==> src/rtl/muldiv_pkg.sv <==
// Shared types and constants for the iterative multiply/divide sequencer.
// Latency: n/a (package only).
// Backpressure: n/a (package only).
package muldiv_pkg;

  localparam int MD_WIDTH = 32;

  localparam logic OP_MULTU = 1'b0;
  localparam logic OP_DIVU  = 1'b1;

  typedef enum logic [1:0] {
    IDLE = 2'd0,
    RUN  = 2'd1,
    DZ   = 2'd2
  } state_e;

  // Iteration counter width; never narrower than one bit.
  function automatic int cnt_width(input int width);
    return (width > 2) ? $clog2(width) : 1;
  endfunction

endpackage

==> src/rtl/muldiv_step.sv <==
// One combinational iteration of shift-add multiply or restoring divide.
// Latency: 0 cycles (pure combinational).
// Backpressure: none; the caller decides when to register the result.
//
// Ports:
//   op         0 = multiply step, 1 = divide step
//   acc_hi/lo  current accumulator pair
//   m          multiplicand / divisor
//   acc_*_nxt  accumulator pair after this iteration
module muldiv_step
  import muldiv_pkg::*;
#(
  parameter int WIDTH = MD_WIDTH
) (
  input  logic             op,
  input  logic [WIDTH-1:0] acc_hi,
  input  logic [WIDTH-1:0] acc_lo,
  input  logic [WIDTH-1:0] m,
  output logic [WIDTH-1:0] acc_hi_nxt,
  output logic [WIDTH-1:0] acc_lo_nxt
);

  logic [WIDTH:0]   sum;
  logic [WIDTH:0]   r;
  logic [WIDTH-1:0] diff;
  logic             ge;

  always_comb begin
    sum = {1'b0, acc_hi} + (acc_lo[0] ? {1'b0, m} : '0);
    r   = {acc_hi, acc_lo[WIDTH-1]};
    ge  = (r >= {1'b0, m});
    // The partial remainder is always below 2*m, so r - m fits in WIDTH
    // bits whenever it is taken; the dropped top bit is known to be zero.
    diff = r[WIDTH-1:0] - m;

    acc_hi_nxt = acc_hi;
    acc_lo_nxt = acc_lo;
    if (op == OP_MULTU) begin
      acc_hi_nxt = sum[WIDTH:1];
      acc_lo_nxt = {sum[0], acc_lo[WIDTH-1:1]};
    end else if (ge) begin
      acc_hi_nxt = diff;
      acc_lo_nxt = {acc_lo[WIDTH-2:0], 1'b1};
    end else begin
      acc_hi_nxt = r[WIDTH-1:0];
      acc_lo_nxt = {acc_lo[WIDTH-2:0], 1'b0};
    end
  end

endmodule

==> src/rtl/muldiv_sequencer.sv <==
// Iterative unsigned multu/divu unit owning the architectural HI/LO pair.
// Latency: WIDTH busy cycles per operation (1 for divide-by-zero), done pulses the cycle after.
// Backpressure: stall = busy & (start | rd_req); a start while busy waits until IDLE.
//
// Ports:
//   clk, rst          clock, synchronous active-high reset
//   start, op         issue request (level) and opcode (0 multu, 1 divu)
//   rs_val, rt_val    operands from the register file
//   rd_req            current instruction reads HI/LO
//   busy, stall       operation in flight / freeze PC and gate write-back
//   done, dz          result-written pulse / last divide had zero divisor
//   hi, lo            architectural HI and LO
module muldiv_sequencer
  import muldiv_pkg::*;
#(
  parameter int WIDTH = MD_WIDTH
) (
  input  logic             clk,
  input  logic             rst,
  input  logic             start,
  input  logic             op,
  input  logic [WIDTH-1:0] rs_val,
  input  logic [WIDTH-1:0] rt_val,
  input  logic             rd_req,
  output logic             busy,
  output logic             stall,
  output logic             done,
  output logic             dz,
  output logic [WIDTH-1:0] hi,
  output logic [WIDTH-1:0] lo
);

  localparam int                CNT_W    = cnt_width(WIDTH);
  localparam logic [CNT_W-1:0]  LAST_CNT = CNT_W'(WIDTH - 1);

  state_e           state_q, state_d;
  logic             op_q;
  logic [WIDTH-1:0] acc_hi_q, acc_lo_q, m_q;
  logic [WIDTH-1:0] acc_hi_nxt, acc_lo_nxt;
  logic [CNT_W-1:0] cnt_q;
  logic [WIDTH-1:0] hi_q, lo_q;
  logic             dz_q, done_q;

  logic             accept;
  logic             finish_run;
  logic             finish_dz;

  muldiv_step #(.WIDTH(WIDTH)) u_step (
    .op         (op_q),
    .acc_hi     (acc_hi_q),
    .acc_lo     (acc_lo_q),
    .m          (m_q),
    .acc_hi_nxt (acc_hi_nxt),
    .acc_lo_nxt (acc_lo_nxt)
  );

  always_ff @(posedge clk) begin
    if (rst) begin
      state_q <= IDLE;
    end else begin
      state_q <= state_d;
    end
  end

  always_comb begin
    state_d    = state_q;
    accept     = 1'b0;
    finish_run = 1'b0;
    finish_dz  = 1'b0;
    case (state_q)
      IDLE: begin
        if (start) begin
          accept  = 1'b1;
          state_d = (op == OP_DIVU && rt_val == '0) ? DZ : RUN;
        end
      end
      RUN: begin
        if (cnt_q == LAST_CNT) begin
          finish_run = 1'b1;
          state_d    = IDLE;
        end
      end
      DZ: begin
        finish_dz = 1'b1;
        state_d   = IDLE;
      end
      default: state_d = IDLE;
    endcase
  end

  always_ff @(posedge clk) begin
    if (rst) begin
      op_q     <= OP_MULTU;
      acc_hi_q <= '0;
      acc_lo_q <= '0;
      m_q      <= '0;
      cnt_q    <= '0;
      hi_q     <= '0;
      lo_q     <= '0;
      dz_q     <= 1'b0;
      done_q   <= 1'b0;
    end else begin
      done_q <= finish_run | finish_dz;

      // acc_lo also keeps rs for the divide-by-zero path, which writes it to HI.
      if (accept) begin
        op_q     <= op;
        acc_hi_q <= '0;
        acc_lo_q <= rs_val;
        m_q      <= rt_val;
        cnt_q    <= '0;
        dz_q     <= 1'b0;
      end else if (state_q == RUN) begin
        acc_hi_q <= acc_hi_nxt;
        acc_lo_q <= acc_lo_nxt;
        cnt_q    <= cnt_q + CNT_W'(1);
      end

      // HI/LO are only touched at completion so mfhi/mflo see stable values.
      if (finish_run) begin
        hi_q <= acc_hi_nxt;
        lo_q <= acc_lo_nxt;
        dz_q <= 1'b0;
      end
      if (finish_dz) begin
        hi_q <= acc_lo_q;
        lo_q <= '1;
        dz_q <= 1'b1;
      end
    end
  end

  assign busy  = (state_q != IDLE);
  assign stall = busy & (start | rd_req);
  assign done  = done_q;
  assign dz    = dz_q;
  assign hi    = hi_q;
  assign lo    = lo_q;

endmodule
==> config.mk <==
export PLATFORM = ihp-sg13g2
export DESIGN_NAME = muldiv_sequencer
export DESIGN_NICKNAME = d
export VERILOG_FILES = /design/src/rtl/muldiv_pkg.sv /design/src/rtl/muldiv_step.sv /design/src/rtl/muldiv_sequencer.sv
export SDC_FILE = /design/constraint.sdc
export NUM_CORES = 1
export LEC_CHECK = 0
export BUFFER_PORTS_ARGS = -buffer_cell sg13g2_buf_1
export CAP_MARGIN = 30
export CORE_MARGIN = 20
export CORE_UTILIZATION = 40
export CTS_BUF_LIST = sg13g2_buf_4
export DETAILED_ROUTE_END_ITERATION = 16
export PLACE_DENSITY = 0.64
export SYNTH_ARGS = -nofsm -noshare
export SYNTH_HDL_FRONTEND = slang
export SYNTH_SLANG_ARGS = --single-unit
==> constraint.sdc <==
create_clock -name clk -period 3.1 [get_ports clk]
set_input_delay 0.62 -clock clk [delete_from_list [all_inputs] [get_ports clk]]
set_output_delay 0.62 -clock clk [all_outputs]
set_load 0.02 [all_outputs]
==> flow_summary_export.csv, run 1 <==
group,metric,value,unit
layout,nets,2347,
floorplan,start_util,40.6,%
floorplan,pin_count,137,
floorplan,tap-cell-count,0,
sta,hold_violations,0,
clock_tree,htree_levels,5,
pwr,p_leak,2270,nW
logic_synthesis,yosysMostFrequentCell,"nand2_1",
place,port_buffers,136,
logic_synthesis,ys_seq_area_share,32.5,%
pwr,p_clk_share,23.6,%
sta,setup_violations,0,
route,vias,14800,
floorplan,fp.coreArea,0.0631,mm²
pwr,seq_power_share,60.6,%
clock_tree,clockBufferDepth,3,
layout,synthToLayoutAreaGrowth,8.33,%
sta,fin_hold_ws,0.311,ns
route,drcViolationCount,0,
sta,drv_slew,0,
logic_synthesis,syn_inst,1936,
setup_path,path_max_fanout,7,
pwr,power_density,184,mW/mm²
pwr,power_switching,1.20,mW
logic_synthesis,yosysTopAreaCellShare,32.5,%
outcome,outcome,"complete, but fails checks",
sta,drv_fanout,1,
logic_synthesis,synth_top_area_cell,"dfrbpq_1",
setup_path,cp.required,3.36,ns
setup_path,path_class,"flip-flop to flip-flop",
setup_path,startpoint_type,"flip-flop",
sta,worst_slew_pin_slew,0.527,ns
logic_synthesis,syn_area,0.0256,mm²
floorplan,chipHeight,293,µm
global_route,grt_max_degree,17,
sta,rsz0062_at_grt,"false",
logic_synthesis,ys_top_cells_by_area,"dfrbpq_1, nand2_1, a21oi_1, nor2_1, o21ai_1",
route,ant_nets,0,
sta,fin_crit_sh,94.7,%
route,dr.pass1.iters,5,
logic_synthesis,syn_avg_cell_area,13.2,µm²
route,via_per_inst,6.48,
logic_synthesis,yosysWarningCount,1,
clock_tree,clkTransAtPathRegs,0.06,ns
outcome,violations,"max-fanout violations",
place,dp_hpwl,55.6,mm
floorplan,dieArea,0.0860,mm²
floorplan,die_x,293,µm
route,drt-initial-drc-count,1122,
global_route,grt_overflow,0,
sta,relSlewSlack,79.0,%
sta,max_freq,341,MHz
route,drt_wl_total,68.2,mm
place,place_congestion,0.555,
logic_synthesis,ys_top_cells_by_count,"nand2_1, a21oi_1, nor2_1, dfrbpq_1, buf_1",
layout,drive_above_1_share,4.24,%
layout,antenna_cells,0,
pwr,internal-power,3.91,mW
floorplan,num_rows,66,
setup_path,end_kind,"flip-flop",
logic_synthesis,synth.distinct_cells,40,
run,cap_violations,0,
sta,period_needed,2.93,ns
logic_synthesis,ys_ff_latch,170,
place,placedInstanceArea,0.0270,mm²
clock_tree,cts_tree,"done",
clock_tree,numCtsBuffers,49,
setup_path,critPathArrivalTime,3.20,ns
clock_tree,ctsRootBufferMaster,"buf_4",
global_route,grt_usage,10.3,%
sta,skew,0.0149,ns
layout,final_area,0.0278,mm²
pwr,swShare,23.4,%
pwr,peakVddDrop,6370,µV
worst_hold_path,hold_path_class,"flip-flop to flip-flop",
clock_tree,clock-sinks,170,
global_route,grt_pass1_vias,14600,
clock_tree,insertion_delay,0.41,ns
global_route,grt_pass1_wl,103,mm
logic_synthesis,synth_flop_cell,"dfrbpq_1",
global_route,antenna_found_initial,0,
pwr,pwr-share-comb,15.8,%
sta,finalSetupTns,0,ns
route,wl_per_cell,29.8,µm
power by group through the flow:
stage	registers, mW	clock network (mW)	logic, mW
finish	3.09	1.20	0.809
global route	3.10	1.32	0.887
CTS	3.09	1.22	0.793
detailed placement	3.13	0	0.788
global placement	3.13	0	0.779
floorplan	3.09	0	0.658
state kept, by name, summed over array words and instances (netlist names), 2 cells and up:
register and count:
acc_lo_q 32, lo 32, hi 32, acc_hi_q 32
state_q 2, cnt_q 5, m_q 32
final timing paths:
check	from	end	slack, ns	depth (start not counted)
setup / recovery	m_q[2]	acc_hi_q[18]	0.17	14
hold / removal	m_q[9]	m_q[9]	0.31	2
setup reg to reg	m_q[2]	acc_hi_q[18]	0.17	14
hold reg to reg	m_q[9]	m_q[9]	0.31	2
kinds of logic after synthesis:
group | synth area share, %
AOI/OAI and AO/OA | 18.8
xor gates and xnor gates | 5.26
buffers and inverters | 11.2
DFF | 32.5
muxes | 3.18
other | 0.0283
and+or+nand+nor | 29.0
cell usage in the layout (no fill, tap or decap), types with 30 or more instances in the layout:
| cell type | Yosys | layout |
|---|---|---|
| buf_1 | 139 | 350 |
| nor2b_1 | 33 | 33 |
| nor2_1 | 173 | 173 |
| dfrbpq_1 | 170 | 170 |
| nand3_1 | 70 | 70 |
| nand2_1 | 249 | 249 |
| o21ai_1 | 134 | 134 |
| nand4_1 | 41 | 41 |
| nor3_1 | 102 | 102 |
| buf_4 | 35 | 49 |
| a21oi_1 | 190 | 190 |
| tiehi | 1 | 170 |
| a221oi_1 | 46 | 46 |
| and2_1 | 33 | 33 |
| a21o_1 | 30 | 30 |
| mux2_1 | 45 | 45 |
| a22oi_1 | 68 | 68 |
| nand2b_1 | 34 | 34 |
| inv_1 | 53 | 63 |
| xnor2_1 | 76 | 76 |
critical path, cell delays in order (launching register included):
cell and delay (ns):
dfrbpq_1 0.26, inv_1 0.14, a221oi_1 0.11, a221oi_1 0.32
buf_1 0.29, inv_4 0.06, a221oi_1 0.23, nor4_2 0.13
o21ai_1 0.24, a221oi_1 0.21, nand2b_1 0.17, a21oi_2 0.11
a21oi_1 0.05, nor3_1 0.29, a21oi_1 0.16
area by class of cell:
| class | instances | area (µm²) |
|---|---|---|
| fillers | 4066 | 35300 |
| multi-input cells | 1465 | 14400 |
| flip-flops and latches | 170 | 8330 |
| repair buffers | 360 | 2660 |
| tie cells | 170 | 1230 |
| clock buffers | 49 | 711 |
| inverters | 62 | 357 |
| clock inverters | 10 | 54.4 |
metal layers:
layer / share of wire (%) / track usage [%] / vias up / routed length, µm
Metal1: - / - / 7317 / -
Metal2: 49 / 24.6 / 6925 / 33300
Metal3: 46 / 17.1 / 550 / 31600
Metal4: 4.6 / 0.0903 / 15 / 3120
Metal5: 0.19 / 0 / - / 132
timing repair:
action | in CTS | in global routing
setup buffers | 0 | 0
resized for setup | 0 | 1
endpoints found under the setup margin | 0 | 2
hold buffers | 0 | 0
stage by stage:
| step | cells | worst slack, ns | utilization (%) | total power, mW |
|---|---|---|---|---|
| after floorplan | 2105 | 0.891 | - | 3.75 |
| after global placement | 2227 | 0.320 | 42.8 | 3.91 |
| after detailed placement | 2227 | 0.188 | 42.8 | 3.92 |
| after CTS | 2286 | 0.158 | 44.0 | 5.11 |
| after global routing | 2286 | 0.0199 | 44.0 | 5.30 |
| final | 2286 | 0.165 | 44.0 | 5.11 |
(Power assumes the default switching activity.)
==> run 2, diff against run 1 <==
CORE_ASPECT_RATIO = 0.5   (was default)
==> run 2 against run 1 <==
Effect of this change:
- the run still ends with max-fanout violations unresolved
- global-route usage fell by 0.54 points
- power grew 0.25%
- non-clock buffer count is 9 higher
- largest power group unchanged
- clock power is essentially flat
- die area rose by 1.4%
- clock-buffer cell count is the same
- highest routed layer unchanged
- routed wire length decreased by 2.9%
==> flow_summary_export.csv, run 2 (synthesized netlist as in run 1, its figures left out) <==
group,metric,value,unit
outcome,outcome,"complete, but fails checks",
outcome,violations,"max-fanout violations",
setup_path,path_cells,"buf_1 -> nor2_1 -> nor3_2 -> a221oi_1 -> and4_1 -> buf_1 -> nor4_2 -> o21ai_1 -> a221oi_1 -> or4_1 -> nand3b_1 -> nand3_1 -> a221oi_1 -> nand2b_1 -> a221oi_1",
floorplan,fp.coreArea,0.0622,mm²
worst_hold_path,hold_path_class,"flip-flop to flip-flop",
route,vias,14500,
sta,rsz0062_at_grt,"false",
layout,num-fill-cells,3941,
place,port_buffers,136,
place,place_congestion,0.501,
sta,setup_violations,0,
setup_path,slowest_delay,0.27,ns
floorplan,pin_count,137,
setup_path,critPathArrivalTime,3.16,ns
setup_path,slowest_stage,"or4_1",
pwr,seq_power_share,60.4,%
route,drt-initial-drc-count,1125,
setup_path,r2r_end,"hi[28]",
sta,worst_slew_pin_slew,0.533,ns
sta,max_freq,349,MHz
setup_path,reg2reg_from,"m_q[6]",
pwr,internal-power,3.91,mW
global_route,antenna_found_initial,0,
clock_tree,numCtsBuffers,49,
route,ant_nets,0,
floorplan,dieArea,0.0872,mm²
layout,drive_above_1_share,4.23,%
route,via_per_inst,6.33,
setup_path,startpoint_type,"flip-flop",
layout,instances_no_fill,2295,
sta,fin_crit_sh,92.3,%
global_route,top_usage_layer,"Metal2",
clock_tree,clkTransAtPathRegs,0.05,ns
pwr,peakVddDrop,7660,µV
global_route,grt_usage,9.74,%
layout,antenna_cells,0,
global_route,grt_pass1_vias,14500,
floorplan,start_util,41.2,%
route,drt_wl_total,66.3,mm
floorplan,tap-cell-count,0,
pwr,power_switching,1.21,mW
sta,hold_violations,0,
route,wl_per_cell,28.9,µm
global_route,grt_max_degree,17,
layout,nets,2356,
clock_tree,ctsRootBufferMaster,"buf_4",
global_route,metal3_usage,16.4,%
floorplan,num_rows,46,
setup_path,reg2regPathDepth,15,
setup_path,cp.required,3.39,ns
sta,drv_slew,0,
worst_hold_path,hp-start,"acc_hi_q[23]",
clock_tree,insertion_delay,0.43,ns
route,dr.pass1.iters,5,
layout,synthToLayoutAreaGrowth,8.51,%
place,dp_hpwl,53.6,mm
clock_tree,htree_levels,5,
sta,skew,0.0182,ns
clock_tree,ctsHoldBuffers,0,
pwr,p_leak,2220,nW
setup_path,path_class,"flip-flop to flip-flop",
worst_hold_path,min_to,"acc_hi_q[23]",
sta,drv_fanout,1,
pwr,swShare,23.6,%
setup_path,regToRegSetupSlack,0.24,ns
sta,fin_hold_ws,0.313,ns
sta,relSlewSlack,78.8,%
clock_tree,clock-sinks,170,
clock_tree,cts_tree,"done",
sta,period_needed,2.86,ns
route,drcViolationCount,0,
pwr,pwr-share-comb,15.9,%
setup_path,cpMostUsedCell,"a221oi_1",
global_route,grt_use_metal2,23.1,%
global_route,grt_use_metal4,0.234,%
layout,final_cell_mix,"buf_1, nand2_1, a21oi_1",
clock_tree,clockBufferDepth,3,
setup_path,end_kind,"flip-flop",
sta,finalSetupTns,0,ns
floorplan,die_x,398,µm
global_route,grt_pass1_wl,100,mm
pwr,power_density,184,mW/mm²
pwr,p_clk_share,23.7,%
worst_hold_path,hold_depth,2,
floorplan,chipHeight,219,µm
setup_path,path_max_fanout,8,
run,cap_violations,0,
place,dp_cells,2230,
layout,final_common_cell,"buf_1",
global_route,grt_overflow,0,
run 2: changes by cell type in the layout (fill, tap and decap cells not counted), sizes merged:
| cell | previous run | this run |
|---|---|---|
| buf | 409 | 418 |
run 2: timing repair:
action	in CTS	in global routing
setup buffers	0	6
endpoints found under the setup margin	0	10
resized for setup	0	1
run 2: power groups by stage:
| stage | clock, mW | combinational (mW) | sequential, mW |
|---|---|---|---|
| final | 1.22 | 0.812 | 3.09 |
| after detailed placement | 0 | 0.784 | 3.13 |
| after CTS | 1.21 | 0.788 | 3.09 |
| after floorplan | 0 | 0.658 | 3.09 |
| after global routing | 1.31 | 0.893 | 3.10 |
| after global placement | 0 | 0.780 | 3.13 |
run 2: critical path, delay by kind of cell (launching register included):
| kind | cells | cell delay (ns) |
|---|---|---|
| compound gates | 5 | 1.04 |
| buf+inv | 2 | 0.30 |
| flops | 1 | 0.25 |
| simple gates | 8 | 1.14 |
run 2: how the worst max path moves through the flow:
stage	start	to	slack, ns	depth (start not counted)
6_report	m_q[6]	hi[28]	0.24	15
5_1_grt	acc_hi_q[13]	hi[16]	0.05	14
4_1_cts	m_q[10]	hi[16]	0.13	13
3_5_place_dp	m_q[2]	hi[16]	0.15	13
3_3_place_gp	acc_hi_q[11]	hi[18]	0.29	15
2_1_floorplan	acc_lo_q[31]	hi[22]	0.89	19
run 2: through the flow:
stage	util, %	power, mW	worst slack (ns)	cell area (µm²)
2_1_floorplan	-	3.75	0.891	26900
3_3_place_gp	43.5	3.91	0.289	27000
3_5_place_dp	43.5	3.92	0.151	27000
4_1_cts	44.7	5.09	0.135	27800
5_1_grt	44.8	5.30	0.0480	27800
6_report	44.8	5.12	0.238	27800
run 2: cell type report:
type	count	area [µm²]	area share (%)
Multi-Input combinational cell	1465	14400	51.9
Sequential cell	170	8330	29.9
Timing Repair Buffer	369	2710	9.73
Tie cell	170	1230	4.43
Clock buffer	49	711	2.56
Inverter	62	357	1.28
Clock inverter	10	54.4	0.196
run 2: routing by layer:
metal | up-vias | wire length [µm]
Metal5 | - | 110
Metal4 | 10 | 2710
Metal3 | 429 | 30600
Metal2 | 6749 | 32900
Metal1 | 7342 | -
==> run 3, diff against run 2 <==
PLACE_DENSITY = 0.62   (was 0.64)
==> run 3 against run 2 <==
Effect of this change:
- critical path depth up 1
- sequential power about the same
- largest cell class unchanged
- non-clock buffer count is 5 lower
- hold slack got worse by 0.0072 ns
- first-iteration DRC count is 18% lower
- via count shrank 0.25%
- the run still ends with max-fanout violations unresolved
- sequential cell count unchanged
- clock skew grew 0.0010 ns
==> flow_summary_export.csv, run 3 (synthesized netlist as in run 1, its figures left out) <==
group,metric,value,unit
layout,final_cell_mix,"buf_1, nand2_1, a21oi_1",
floorplan,chipHeight,219,µm
layout,num-fill-cells,4008,
clock_tree,post_cts_resized,0,
sta,drv_slew,0,
global_route,antenna_found_initial,0,
place,port_buffers,136,
clock_tree,clock-sinks,170,
global_route,grt_overflow,0,
route,wl_per_cell,29.5,µm
clock_tree,insertion_delay,0.43,ns
layout,final_area,0.0278,mm²
route,wl_metal2,33.4,mm
pwr,pwr-share-comb,16.1,%
setup_path,critPathArrivalTime,3.07,ns
layout,synthToLayoutAreaGrowth,8.45,%
layout,drive_above_1_share,4.28,%
route,dr.pass1.iters,5,
setup_path,path_max_fanout,8,
pwr,p_leak,2200,nW
global_route,grt_pass1_wl,101,mm
global_route,grt_usage,9.87,%
run,cap_violations,0,
outcome,violations,"max-fanout violations",
layout,fin_util,44.7,%
floorplan,num_rows,46,
place,dp_hpwl,55.2,mm
route,topRoutingLayerUsed,"Metal5",
sta,max_freq,358,MHz
layout,nets,2351,
pwr,power_switching,1.20,mW
floorplan,pin_count,137,
clock_tree,clockBufferDepth,3,
sta,finalSetupTns,0,ns
setup_path,path_class,"flip-flop to flip-flop",
pwr,seq_power_share,60.4,%
place,placedInstanceArea,0.0270,mm²
outcome,outcome,"complete, but fails checks",
sta,hold_violations,0,
route,via_per_inst,6.33,
setup_path,startpoint_type,"flip-flop",
floorplan,fp.coreArea,0.0622,mm²
setup_path,end_kind,"flip-flop",
pwr,power_density,184,mW/mm²
clock_tree,ctsRootBufferMaster,"buf_4",
floorplan,dieArea,0.0872,mm²
setup_path,cp.required,3.37,ns
sta,drv_fanout,1,
clock_tree,clkTransAtPathRegs,0.05,ns
clock_tree,htree_levels,5,
sta,relSlewSlack,83.5,%
route,drt_wl_total,67.5,mm
layout,antenna_cells,0,
clock_tree,cts_tree,"done",
route,dr_wl_metal4,1.97,mm
floorplan,die_x,398,µm
clock_tree,numCtsBuffers,49,
sta,worst_slew_pin_slew,0.413,ns
route,ant_nets,0,
pwr,swShare,23.5,%
sta,fin_crit_sh,90.2,%
pwr,p_clk_share,23.5,%
floorplan,tap-cell-count,0,
route,vias,14500,
pwr,internal-power,3.91,mW
sta,skew,0.0192,ns
floorplan,start_util,41.2,%
route,drt-initial-drc-count,918,
sta,rsz0062_at_grt,"false",
sta,setup_violations,0,
place,place_congestion,0.515,
global_route,grt_pass1_vias,14400,
route,drcViolationCount,0,
worst_hold_path,hold_path_class,"flip-flop to flip-flop",
pwr,peakVddDrop,6990,µV
global_route,grt_max_degree,17,
layout,final_common_cell,"buf_1",
route,metal3_wirelength,32.0,mm
sta,period_needed,2.80,ns
==> run 3: layout make-up <==
type / count / area, µm² / area share, %
multi-input cells: 1465 / 14400 / 51.9
repair buffers: 364 / 2690 / 9.69
tie cells: 170 / 1230 / 4.44
clock buffers: 49 / 711 / 2.56
flip-flops and latches: 170 / 8330 / 29.9
inverters: 62 / 357 / 1.29
clock inverters: 10 / 54.4 / 0.196
==> run 3: through the flow <==
stage                     hold slack (ns)  cells  power, mW  setup slack, ns
after floorplan                     0.288   2105       3.75            0.891
after global placement              0.288   2229       3.92            0.212
after detailed placement            0.293   2229       3.92            0.173
after CTS                           0.306   2288       5.09            0.147
after global routing                0.308   2290       5.31           0.0918
final                               0.305   2290       5.11            0.303
==> run 3: timing repair <==
| item | 4_1_cts | 5_1_grt |
|---|---|---|
| hold buffers | 0 | 0 |
| endpoints found under the hold margin | 0 | 0 |
| setup buffers | 0 | 2 |
| setup endpoints to repair | 0 | 5 |
==> run 3: final timing paths <==
kind	cells past startpoint	to	start	slack (ns)
setup / recovery	16	acc_hi_q[23]	acc_hi_q[11]	0.30
hold / removal	2	m_q[9]	m_q[9]	0.31
setup reg to reg	16	acc_hi_q[23]	acc_hi_q[11]	0.30
hold reg to reg	2	m_q[9]	m_q[9]	0.31
==> run 3: worst max-delay path: stages (launching register included) <==
cell      delay [ns]
dfrbpq_1        0.29
buf_2           0.16
xnor2_1         0.10
o21ai_1         0.08
nor4_2          0.20
nand2b_1        0.11
or4_1           0.18
nand4_1         0.06
buf_4           0.12
buf_1           0.10
a21oi_1         0.13
nor3_2          0.15
o21ai_1         0.09
a21oi_1         0.18
mux2_1          0.15
nand4_1         0.34
o21ai_1         0.20
==> run 3: power by group through the flow <==
stage          Clock, mW  Combinational (mW)  Sequential, mW
3_3_place_gp           0               0.792            3.13
2_1_floorplan          0               0.658            3.09
4_1_cts             1.21               0.798            3.09
5_1_grt             1.32               0.894            3.09
6_report            1.20               0.821            3.09
3_5_place_dp           0               0.793            3.13
==> run 3: metal layers <==
layer	GRT usage, %	up-vias
Metal2	22.8	6765
Metal4	0.0292	17
Metal5	0	-
Metal1	-	7325
Metal3	17.2	386
